[src/rtl/snax_alu_csr_pkg.sv]
// Shared types and CSR layout constants for the SNAX ALU CSR/job controller.
package snax_alu_csr_pkg;

  typedef enum logic {
    IDLE = 1'b0,
    BUSY = 1'b1
  } state_e;

  // RW CSR indices
  localparam int unsigned ModeIdx   = 0;
  localparam int unsigned LenIdx    = 1;
  localparam int unsigned CmdIdx    = 2;

  // RO CSR indices
  localparam int unsigned StatusIdx = 0;
  localparam int unsigned PerfIdx   = 1;
  localparam int unsigned JobsIdx   = 2;

  // Command register bits
  localparam int unsigned StartBit  = 0;
  localparam int unsigned AbortBit  = 1;

  // Status register bits
  localparam int unsigned BusyBit   = 0;
  localparam int unsigned PendBit   = 1;
  localparam int unsigned ErrBit    = 2;

endpackage

[src/rtl/snax_alu_job_slot.sv]
// One-deep shadow job slot: holds the next job's mode/length and a pending flag.
module snax_alu_job_slot #(
  parameter int unsigned ModeWidth = 2,
  parameter int unsigned LenWidth  = 32
) (
  input  logic                 clk_i,
  input  logic                 rst_i,
  input  logic                 load_i,   // capture mode/len from the write
  input  logic [ModeWidth-1:0] mode_i,
  input  logic [LenWidth-1:0]  len_i,
  input  logic                 arm_i,    // mark the shadow job as pending
  input  logic                 take_i,   // active slot consumes the shadow job
  input  logic                 flush_i,  // drop the shadow job
  output logic [ModeWidth-1:0] mode_o,
  output logic [LenWidth-1:0]  len_o,
  output logic                 full_o
);

  logic [ModeWidth-1:0] mode_q, mode_d;
  logic [LenWidth-1:0]  len_q, len_d;
  logic                 pend_q, pend_d;

  // Next-state for the shadow registers and pending flag; clearing beats arming.
  always_comb begin
    mode_d = mode_q;
    len_d  = len_q;
    pend_d = pend_q;
    if (load_i) begin
      mode_d = mode_i;
      len_d  = len_i;
    end
    if (take_i || flush_i) begin
      pend_d = 1'b0;
    end else if (arm_i) begin
      pend_d = 1'b1;
    end
  end

  // Shadow register bank with synchronous reset.
  always_ff @(posedge clk_i) begin
    if (rst_i) begin
      mode_q <= '0;
      len_q  <= '0;
      pend_q <= 1'b0;
    end else begin
      mode_q <= mode_d;
      len_q  <= len_d;
      pend_q <= pend_d;
    end
  end

  assign mode_o = mode_q;
  assign len_o  = len_q;
  assign full_o = pend_q;

endmodule

[src/rtl/snax_alu_csr_ctrl.sv]
// CSR and job controller for the SNAX ALU: active job plus one queued job,
// abort, zero-length error flag, per-job cycle counter and job counter.
module snax_alu_csr_ctrl
  import snax_alu_csr_pkg::*;
#(
  parameter int unsigned RegRWCount   = 3,
  parameter int unsigned RegROCount   = 3,
  parameter int unsigned RegDataWidth = 32,
  parameter int unsigned ModeWidth    = 2
) (
  input  logic                               clk_i,
  input  logic                               rst_i,
  input  logic [RegRWCount*RegDataWidth-1:0] csr_reg_set_i,
  input  logic                               csr_reg_set_valid_i,
  output logic                               csr_reg_set_ready_o,
  output logic [RegROCount*RegDataWidth-1:0] csr_reg_ro_set_o,
  input  logic                               acc_output_success_i,
  output logic                               acc_ready_o,
  output logic [ModeWidth-1:0]               csr_alu_config_o,
  output logic                               acc_job_done_o
);

  localparam logic [RegDataWidth-1:0] One = RegDataWidth'(1);

  state_e                  state_q, state_d;
  logic [ModeWidth-1:0]    act_mode_q, act_mode_d;
  logic [RegDataWidth-1:0] act_len_q, act_len_d;
  logic [RegDataWidth-1:0] len_cnt_q, len_cnt_d;
  logic [RegDataWidth-1:0] perf_q, perf_d;
  logic [RegDataWidth-1:0] jobs_q, jobs_d;
  logic                    err_q, err_d;

  logic [RegDataWidth-1:0] wr_mode_full, wr_len, wr_cmd;
  logic [ModeWidth-1:0]    wr_mode;
  logic                    wr_start, wr_abort, accept, busy, last;

  logic                    slot_load, slot_arm, slot_take, slot_flush, slot_full;
  logic [ModeWidth-1:0]    slot_mode;
  logic [RegDataWidth-1:0] slot_len;
  logic [RegDataWidth-1:0] perf_inc;
  logic                    unused_bits;

  assign wr_mode_full = csr_reg_set_i[ModeIdx*RegDataWidth +: RegDataWidth];
  assign wr_len       = csr_reg_set_i[LenIdx*RegDataWidth  +: RegDataWidth];
  assign wr_cmd       = csr_reg_set_i[CmdIdx*RegDataWidth  +: RegDataWidth];
  assign wr_mode      = wr_mode_full[ModeWidth-1:0];
  assign wr_start     = wr_cmd[StartBit];
  assign wr_abort     = wr_cmd[AbortBit];
  assign unused_bits  = ^{wr_mode_full, wr_cmd};

  assign csr_reg_set_ready_o = !slot_full;
  assign accept   = csr_reg_set_valid_i && csr_reg_set_ready_o;
  assign busy     = (state_q == BUSY);
  assign last     = busy && acc_output_success_i && (len_cnt_q == act_len_q - One);
  assign perf_inc = (perf_q == '1) ? perf_q : perf_q + One;

  snax_alu_job_slot #(
    .ModeWidth (ModeWidth),
    .LenWidth  (RegDataWidth)
  ) i_job_slot (
    .clk_i   (clk_i),
    .rst_i   (rst_i),
    .load_i  (slot_load),
    .mode_i  (wr_mode),
    .len_i   (wr_len),
    .arm_i   (slot_arm),
    .take_i  (slot_take),
    .flush_i (slot_flush),
    .mode_o  (slot_mode),
    .len_o   (slot_len),
    .full_o  (slot_full)
  );

  // Next-state and outputs: abort > completion/hand-off > start > plain write.
  always_comb begin
    state_d        = state_q;
    act_mode_d     = act_mode_q;
    act_len_d      = act_len_q;
    len_cnt_d      = len_cnt_q;
    perf_d         = busy ? perf_inc : perf_q;
    jobs_d         = jobs_q;
    err_d          = err_q;
    slot_load      = 1'b0;
    slot_arm       = 1'b0;
    slot_take      = 1'b0;
    slot_flush     = 1'b0;
    acc_job_done_o = 1'b0;

    if (accept && wr_abort) begin
      state_d    = IDLE;
      len_cnt_d  = '0;
      slot_flush = 1'b1;
    end else if (last) begin
      acc_job_done_o = 1'b1;
      jobs_d         = jobs_q + One;
      len_cnt_d      = '0;
      if (slot_full) begin
        act_mode_d = slot_mode;
        act_len_d  = slot_len;
        slot_take  = 1'b1;
        perf_d     = '0;
      end else if (accept && wr_start && (wr_len != '0)) begin
        // Direct hand-off from the write; the shadow slot is bypassed.
        act_mode_d = wr_mode;
        act_len_d  = wr_len;
        perf_d     = '0;
      end else begin
        state_d = IDLE;
        // A non-launching write landing on the final beat still queues its fields.
        if (accept) begin
          slot_load = 1'b1;
          if (wr_start) err_d = 1'b1;
        end
      end
    end else if (busy) begin
      if (acc_output_success_i) len_cnt_d = len_cnt_q + One;
      if (accept) begin
        slot_load = 1'b1;
        if (wr_start) begin
          if (wr_len != '0) slot_arm = 1'b1;
          else              err_d    = 1'b1;
        end
      end
    end else if (accept) begin
      act_mode_d = wr_mode;
      act_len_d  = wr_len;
      if (wr_start) begin
        if (wr_len != '0) begin
          state_d   = BUSY;
          len_cnt_d = '0;
          perf_d    = '0;
          err_d     = 1'b0;
        end else begin
          err_d = 1'b1;
        end
      end
    end
  end

  // Controller state registers with synchronous reset.
  always_ff @(posedge clk_i) begin
    if (rst_i) begin
      state_q    <= IDLE;
      act_mode_q <= '0;
      act_len_q  <= '0;
      len_cnt_q  <= '0;
      perf_q     <= '0;
      jobs_q     <= '0;
      err_q      <= 1'b0;
    end else begin
      state_q    <= state_d;
      act_mode_q <= act_mode_d;
      act_len_q  <= act_len_d;
      len_cnt_q  <= len_cnt_d;
      perf_q     <= perf_d;
      jobs_q     <= jobs_d;
      err_q      <= err_d;
    end
  end

  // Read-only CSR bundle and PE-facing outputs.
  always_comb begin
    csr_reg_ro_set_o = '0;
    csr_reg_ro_set_o[StatusIdx*RegDataWidth + BusyBit] = busy;
    csr_reg_ro_set_o[StatusIdx*RegDataWidth + PendBit] = slot_full;
    csr_reg_ro_set_o[StatusIdx*RegDataWidth + ErrBit]  = err_q;
    csr_reg_ro_set_o[PerfIdx*RegDataWidth +: RegDataWidth] = perf_q;
    csr_reg_ro_set_o[JobsIdx*RegDataWidth +: RegDataWidth] = jobs_q;
  end

  assign acc_ready_o      = busy;
  assign csr_alu_config_o = act_mode_q;

endmodule

[config.mk]
export PLATFORM = ihp-sg13g2
export DESIGN_NAME = snax_alu_csr_ctrl
export DESIGN_NICKNAME = d
export VERILOG_FILES = /design/src/rtl/snax_alu_csr_pkg.sv /design/src/rtl/snax_alu_job_slot.sv /design/src/rtl/snax_alu_csr_ctrl.sv
export SDC_FILE = /design/constraint.sdc
export NUM_CORES = 1
export LEC_CHECK = 0
export BUFFER_PORTS_ARGS = -buffer_cell sg13g2_buf_4
export CAP_MARGIN = 10
export CORE_MARGIN = 18
export CORE_UTILIZATION = 60
export CTS_CLUSTER_DIAMETER = 80
export DETAILED_ROUTE_END_ITERATION = 10
export GPL_TIMING_DRIVEN = 0
export PLACE_DENSITY = 0.91
export SETUP_SLACK_MARGIN = 0.3
export SYNTH_ARGS = -nofsm -noshare
export SYNTH_HDL_FRONTEND = slang
export SYNTH_SLANG_ARGS = --single-unit
[constraint.sdc]
create_clock -name clk_i -period 4.9 [get_ports clk_i]
set_input_delay 0.245 -clock clk_i [delete_from_list [all_inputs] [get_ports clk_i]]
set_output_delay 0.245 -clock clk_i [all_outputs]
set_load 0.01 [all_outputs]
; Yosys cells after proc, flatten, opt, wreduce, memory -nomap -nowiden
; Cells that the tools add are included.
[word_totals]
register_bits = 167
inputBits = 100
out_inout_bits = 101
elab_cells = 106
[op_classes]
add_sub_neg = 4
n_eq_ne = 8
n_mux = 59
bitwise_logic = 1
reduce_logical = 24
[ops]
columns = cell, count
row1 = two-way mux 32 bit, 20
row2 = "adder 32 x 1 -> 32 bit, second input constant", 3
row3 = two-way mux 1 bit, 34
row4 = equality test 32 bit, 1
row5 = "equality test 32 bit, second input constant", 1
row6 = nonzero test 32 bit, 1
row7 = "subtractor 32 x 1 -> 32 bit, second input constant", 1
row8 = nonzero test 2 bit, 7
row9 = two-way mux 2 bit, 5
row10 = AND reduction 4 bit, 2
row11 = AND reduction 8 bit, 1
row12 = logical AND 1 bit, 6
row13 = "inequality test 2 bit, second input constant", 3
row14 = AND reduction 2 bit, 2
row15 = OR reduction 2 bit, 2
row16 = "inequality test 3 x 1 -> 1 bit, second input constant", 1
row17 = "inequality test 3 bit, second input constant", 1
row18 = OR reduction 3 bit, 1
row19 = "inequality test 2 x 1 -> 1 bit, second input constant", 1
row20 = zero test 1 bit, 1
row21 = logical OR 1 bit, 1
row22 = NOT 1 bit, 1

; Longest topological paths before layout
[logic_depth]
word_depth = 9
depth_mapped = 15
depth_no_buf = 8

; Modules after synthesis
; A second synthesis with hierarchy kept.
[unflattened]
hier_cells = 1600
hier_area_um2 = 22588.9
[modules_own_cells]
columns = mod, instances, cells_per_inst, area_each_um2, seq_area_each_um2
row1 = snax_alu_csr_ctrl, 1, 1448, 19495.4, 6466.5
row2 = snax_alu_job_slot, 1, 152, 3093.6, 1714.6

; Least setup slack after synthesis
; No wires, ideal clock.
[synth_timing]
path_kind = register to register
startpoint = register act_len_q[11]
endpoint = register act_len_q[15]
setup_ns = 0.136
arrival_ns = 1.954
required_time_ns = 4.764
setup_slack_ns = 2.810
path_stages_with_launch = 14
path_buffers = 5
period_less_slack_ns = 2.090
cell_sequence = dfrbpq_1 -> buf_8 -> nor4_2 -> nand4_1 -> buf_4 -> nor3_1 -> xnor2_1 -> nor4_1 -> nand4_1 -> buf_4 -> o21ai_1 -> buf_8 -> buf_16 -> a221oi_1
[synth_between]
elab_chain_cells = 5
elab_cells_between_ends = 8
classes_between = add/sub (1) / eq/ne (3) / mux (1) / reduce/logical (3)
[synth_rtl]
columns = item, line
row1 = "start, declared", snax_alu_csr_ctrl.sv:27  ; logic [RegDataWidth-1:0] act_len_q, act_len_d;
row2 = "start signal, assigned", snax_alu_csr_ctrl.sv:153  ; act_len_q <= act_len_d;
row3 = subtractor 32 x 1 -> 32 bit (*), snax_alu_csr_ctrl.sv:54  ; assign last = busy && acc_output_success_i && (len_cnt_q == act_len_q - One);
row4 = equality test 32 bit (*), snax_alu_csr_ctrl.sv:54
row5 = logical AND 1 bit (*), snax_alu_csr_ctrl.sv:54
row6 = "inequality test 3 x 1 -> 1 bit (no line), or another cell as far along", --
row7 = AND reduction 4 bit (no line), --
; Mark *: on every way between the ends. The rest lies on a longest branch, timed or not.
; A chain may end at the register's enable or synchronous reset.

; Final worst setup path
[layout_timing]
startpoint = register act_len_q[4]
endpoint = register jobs_q[20]
[layout_between]
elab_chain_cells = 4
[layout_rtl]
columns = item, line
row1 = subtractor 32 x 1 -> 32 bit, snax_alu_csr_ctrl.sv:54
row2 = equality test 32 bit, snax_alu_csr_ctrl.sv:54
row3 = logical AND 1 bit, snax_alu_csr_ctrl.sv:54
row4 = AND reduction 2 bit (no line), --
row5 = "end signal, assigned", snax_alu_csr_ctrl.sv:156  ; jobs_q <= jobs_d;
row6 = "end, declared", snax_alu_csr_ctrl.sv:30  ; logic [RegDataWidth-1:0] jobs_q, jobs_d;
; Every way passes these cells.

==> out/summary.txt <==
outcome - finished with violations
violated checks - max-fanout violations
number of instances in the placed design - 1732
gate count after technology mapping - 1358
endpoints failing hold - 0
DRC violation count after routing - 0
area share of the largest cell type after synthesis - 41.04%
Distinct cells, synth - 34
initial antenna violation count - 0
worst reg2reg path endpoint - jobs_q[20]
hold path depth - 3
RSZ-0062 raised after global routing - no
Gate power share - 8.2%
share of post-route cells with drive strength above 1 - 11.47%
total length of routed wires - 49.33 mm
commonest cells in the synthesized netlist - dfrbpq_1 (167), buf_1 (131), nor2_1 (131)
count leader, synth - dfrbpq_1
first-pass GRT wire length - 76.90 mm
timing-limited maximum frequency - 327.9 MHz
final critical-path required period - 3.050 ns
via-per-instance ratio - 6.546
number of antenna repair diodes - 0
synthesized flop and latch total - 167
Seq/Total Area, Yosys - 41.04%
effective utilization at floorplan - 61.67%
maximum number of pins on one net before global-route repair - 17
total congestion overflow after global routing - 0
peak supply drop - 2.197 mV
critical path startpoint - act_len_q[4]
Layout area overhead - 25.36%
post-CTS sizing - 0
CTS tree - built
DIE AREA - 47640 um2
post-synth top area cell - dfrbpq_1
RePlAce Congestion - 0.5244
Synth Flop Type - dfrbpq_1
maximum clock skew at final layout - 0.01023 ns
switching power - 664.7 uW
post-DP HPWL - 36.81 mm
hold-fix buffers at CTS - 0
drt first pass iters - 5
Num CTS Buffers - 49
Tot GR Track Use - 13.61%
IO Count - 201
Yosys warning total - 1
Post-CTS Setup Repair Bufs - 0
critical path class - register to register
depth of the worst register-to-register path - 15
final core occ - 77.31%
P_int - 2.962 mW
total power consumption of the routed design - 3.628 mW
final cell count without fillers - 1788
number of port buffers - 110
Lkg Pwr - 650.9 nW
critical path capture point - jobs_q[20]
Max clock buf depth - 3
Critical Path Sink Type - register
master cell of the clock root buffer - buf_8
share of the clock period used by the worst path after layout - 62.24%
launching element type of the critical path - register
clock transition at the registers of the reported paths - 0.03 ns
number of sinks on the clock net - 167
synthesized area - 19930 um2
vias after detailed routing - 11700
sequential cell area in the final layout - 8181 um2
CP Max Fanout - 8
DRT iter0 DRCs - 1138
register share of total power - 52.1%
pwr dens - 145.2 nW/um2
H-Tree Level Count - 5
Hold Crit Class - input pin to register
overall die height - 218.3 um
slack of the worst reg-to-reg path - 1.85 ns
worst endpoint data arrival time - 3.30 ns
clock latency on the worst-skew pair - 0.38 ns
slew of the pin with the lowest slew margin - 0.6047 ns
wire per inst - 27.59 um
fraction of power spent switching nets - 18.32%
number of global-route vias before repair - 11020
number of tap instances - 0
NumNets Final - 1883
area of the multi-input gates - 9578 um2
part of the total power dissipated in the clock network - 39.7%
number of rows created at floorplan - 47
post-route ant nets - 0
total of endpoints with negative setup slack in the final report - 0
top area cells in the synthesized netlist - dfrbpq_1 (41%), mux2_1 (6.3%), buf_1 (4.8%)
Slew Limit Fails - 0
filler cell count in the final layout - 1269
start of the worst register-to-register path - act_len_q[4]
Data required, critical path - 5.15 ns
pins over their fanout limit - 1
Max transition margin - 75.88%
total negative slack - 0 ns
MaxCap Viol Count - 0
mean instance size in the synthesized netlist - 14.68 um2
horizontal die dimension - 218.3 um
Core Footprint - 32320 um2
smallest hold slack - 0.06316 ns
-- area by class of cell --
type                            instances  area share (%)
Multi-Input combinational cell        908           38.33
Clock buffer                           49           6.019
Clock inverter                          7          0.1525
Sequential cell                       167           32.74
Inverter                              113           2.462
Timing Repair Buffer                  180           8.423
Buffer                                168           6.179
Tie cell                              196           5.693
-- per-stage QoR --
step	setup WS [ns]	cell area (um2)
floorplan	2.810	21340
global placement	2.444	22940
detailed placement	1.938	23450
CTS	1.913	24990
global route	1.731	24990
finish	1.850	24990
-- registers in the layout, indices dropped and copies added, names as in the netlist, 2 cells and up --
register	cells
perf_q	32
csr_alu_config_o	2
len_cnt_q	32
i_job_slot.mode_o	2
i_job_slot.len_o	32
jobs_q	32
act_len_q	32
-- critical path, cell delays in order, from the launching register on --
cell and delay (ns):
dfrbpq_1 0.19, buf_4 0.10, nor4_2 0.31, nand4_1 0.17, buf_4 0.12, buf_1 0.15
nor4_1 0.22, xnor2_1 0.13, nor4_1 0.32, nand4_1 0.24, buf_4 0.14, buf_1 0.18
buf_4 0.14, buf_1 0.16, nor3_1 0.17, mux2_1 0.20
-- power by group through the flow --
stage | Combinational (mW) | Clock [mW] | Sequential (mW)
6_report | 0.296 | 1.44 | 1.89
2_1_floorplan | 0.192 | 0 | 1.90
5_1_grt | 0.326 | 1.50 | 1.89
3_5_place_dp | 0.279 | 0 | 1.91
4_1_cts | 0.285 | 1.44 | 1.89
3_3_place_gp | 0.259 | 0 | 1.90
-- routing by layer --
metal	GRT usage, %	part of all wire (%)	routed length, um	vias to the layer above
Metal5	0	0.24	120	-
Metal4	0.7201	10	4918	22
Metal3	19.57	41	20130	844
Metal2	36.10	49	24160	5344
Metal1	-	-	-	5494
-- kinds of logic (layout without fill, tap and decap cells) --
family	count (synthesis)	in the layout	synth area share, %
AND/OR/NAND/NOR	598	598	28.17
buffers and inverters	281	517	10.83
AO/OA/AOI/OAI	198	198	10.47
flip-flops	167	167	41.04
multiplexers	69	69	6.281
XOR/XNOR	43	43	3.131
other	2	196	0.07282
-- layout by cell type (no fill, tap or decap), types with 62 or more instances in the layout --
master / count
buf_1: 201
dfrbpq_1: 167
tiehi: 167
nor2_1: 131
buf_4: 124
inv_1: 120
nand3_1: 103
o21ai_1: 99
nand4_1: 76
mux2_1: 69
nand2_1: 65
nor2b_1: 62
-- worst min-delay path by stage --
stage | from | endpoint
2_1_floorplan | err_q | err_q
3_3_place_gp | err_q | err_q
3_5_place_dp | err_q | err_q
4_1_cts | csr_reg_set_i[36] | act_len_q[4]
5_1_grt | csr_reg_set_i[64] | err_q
6_report | csr_reg_set_i[64] | err_q
No activity file was read; power rests on OpenSTA's default activity.
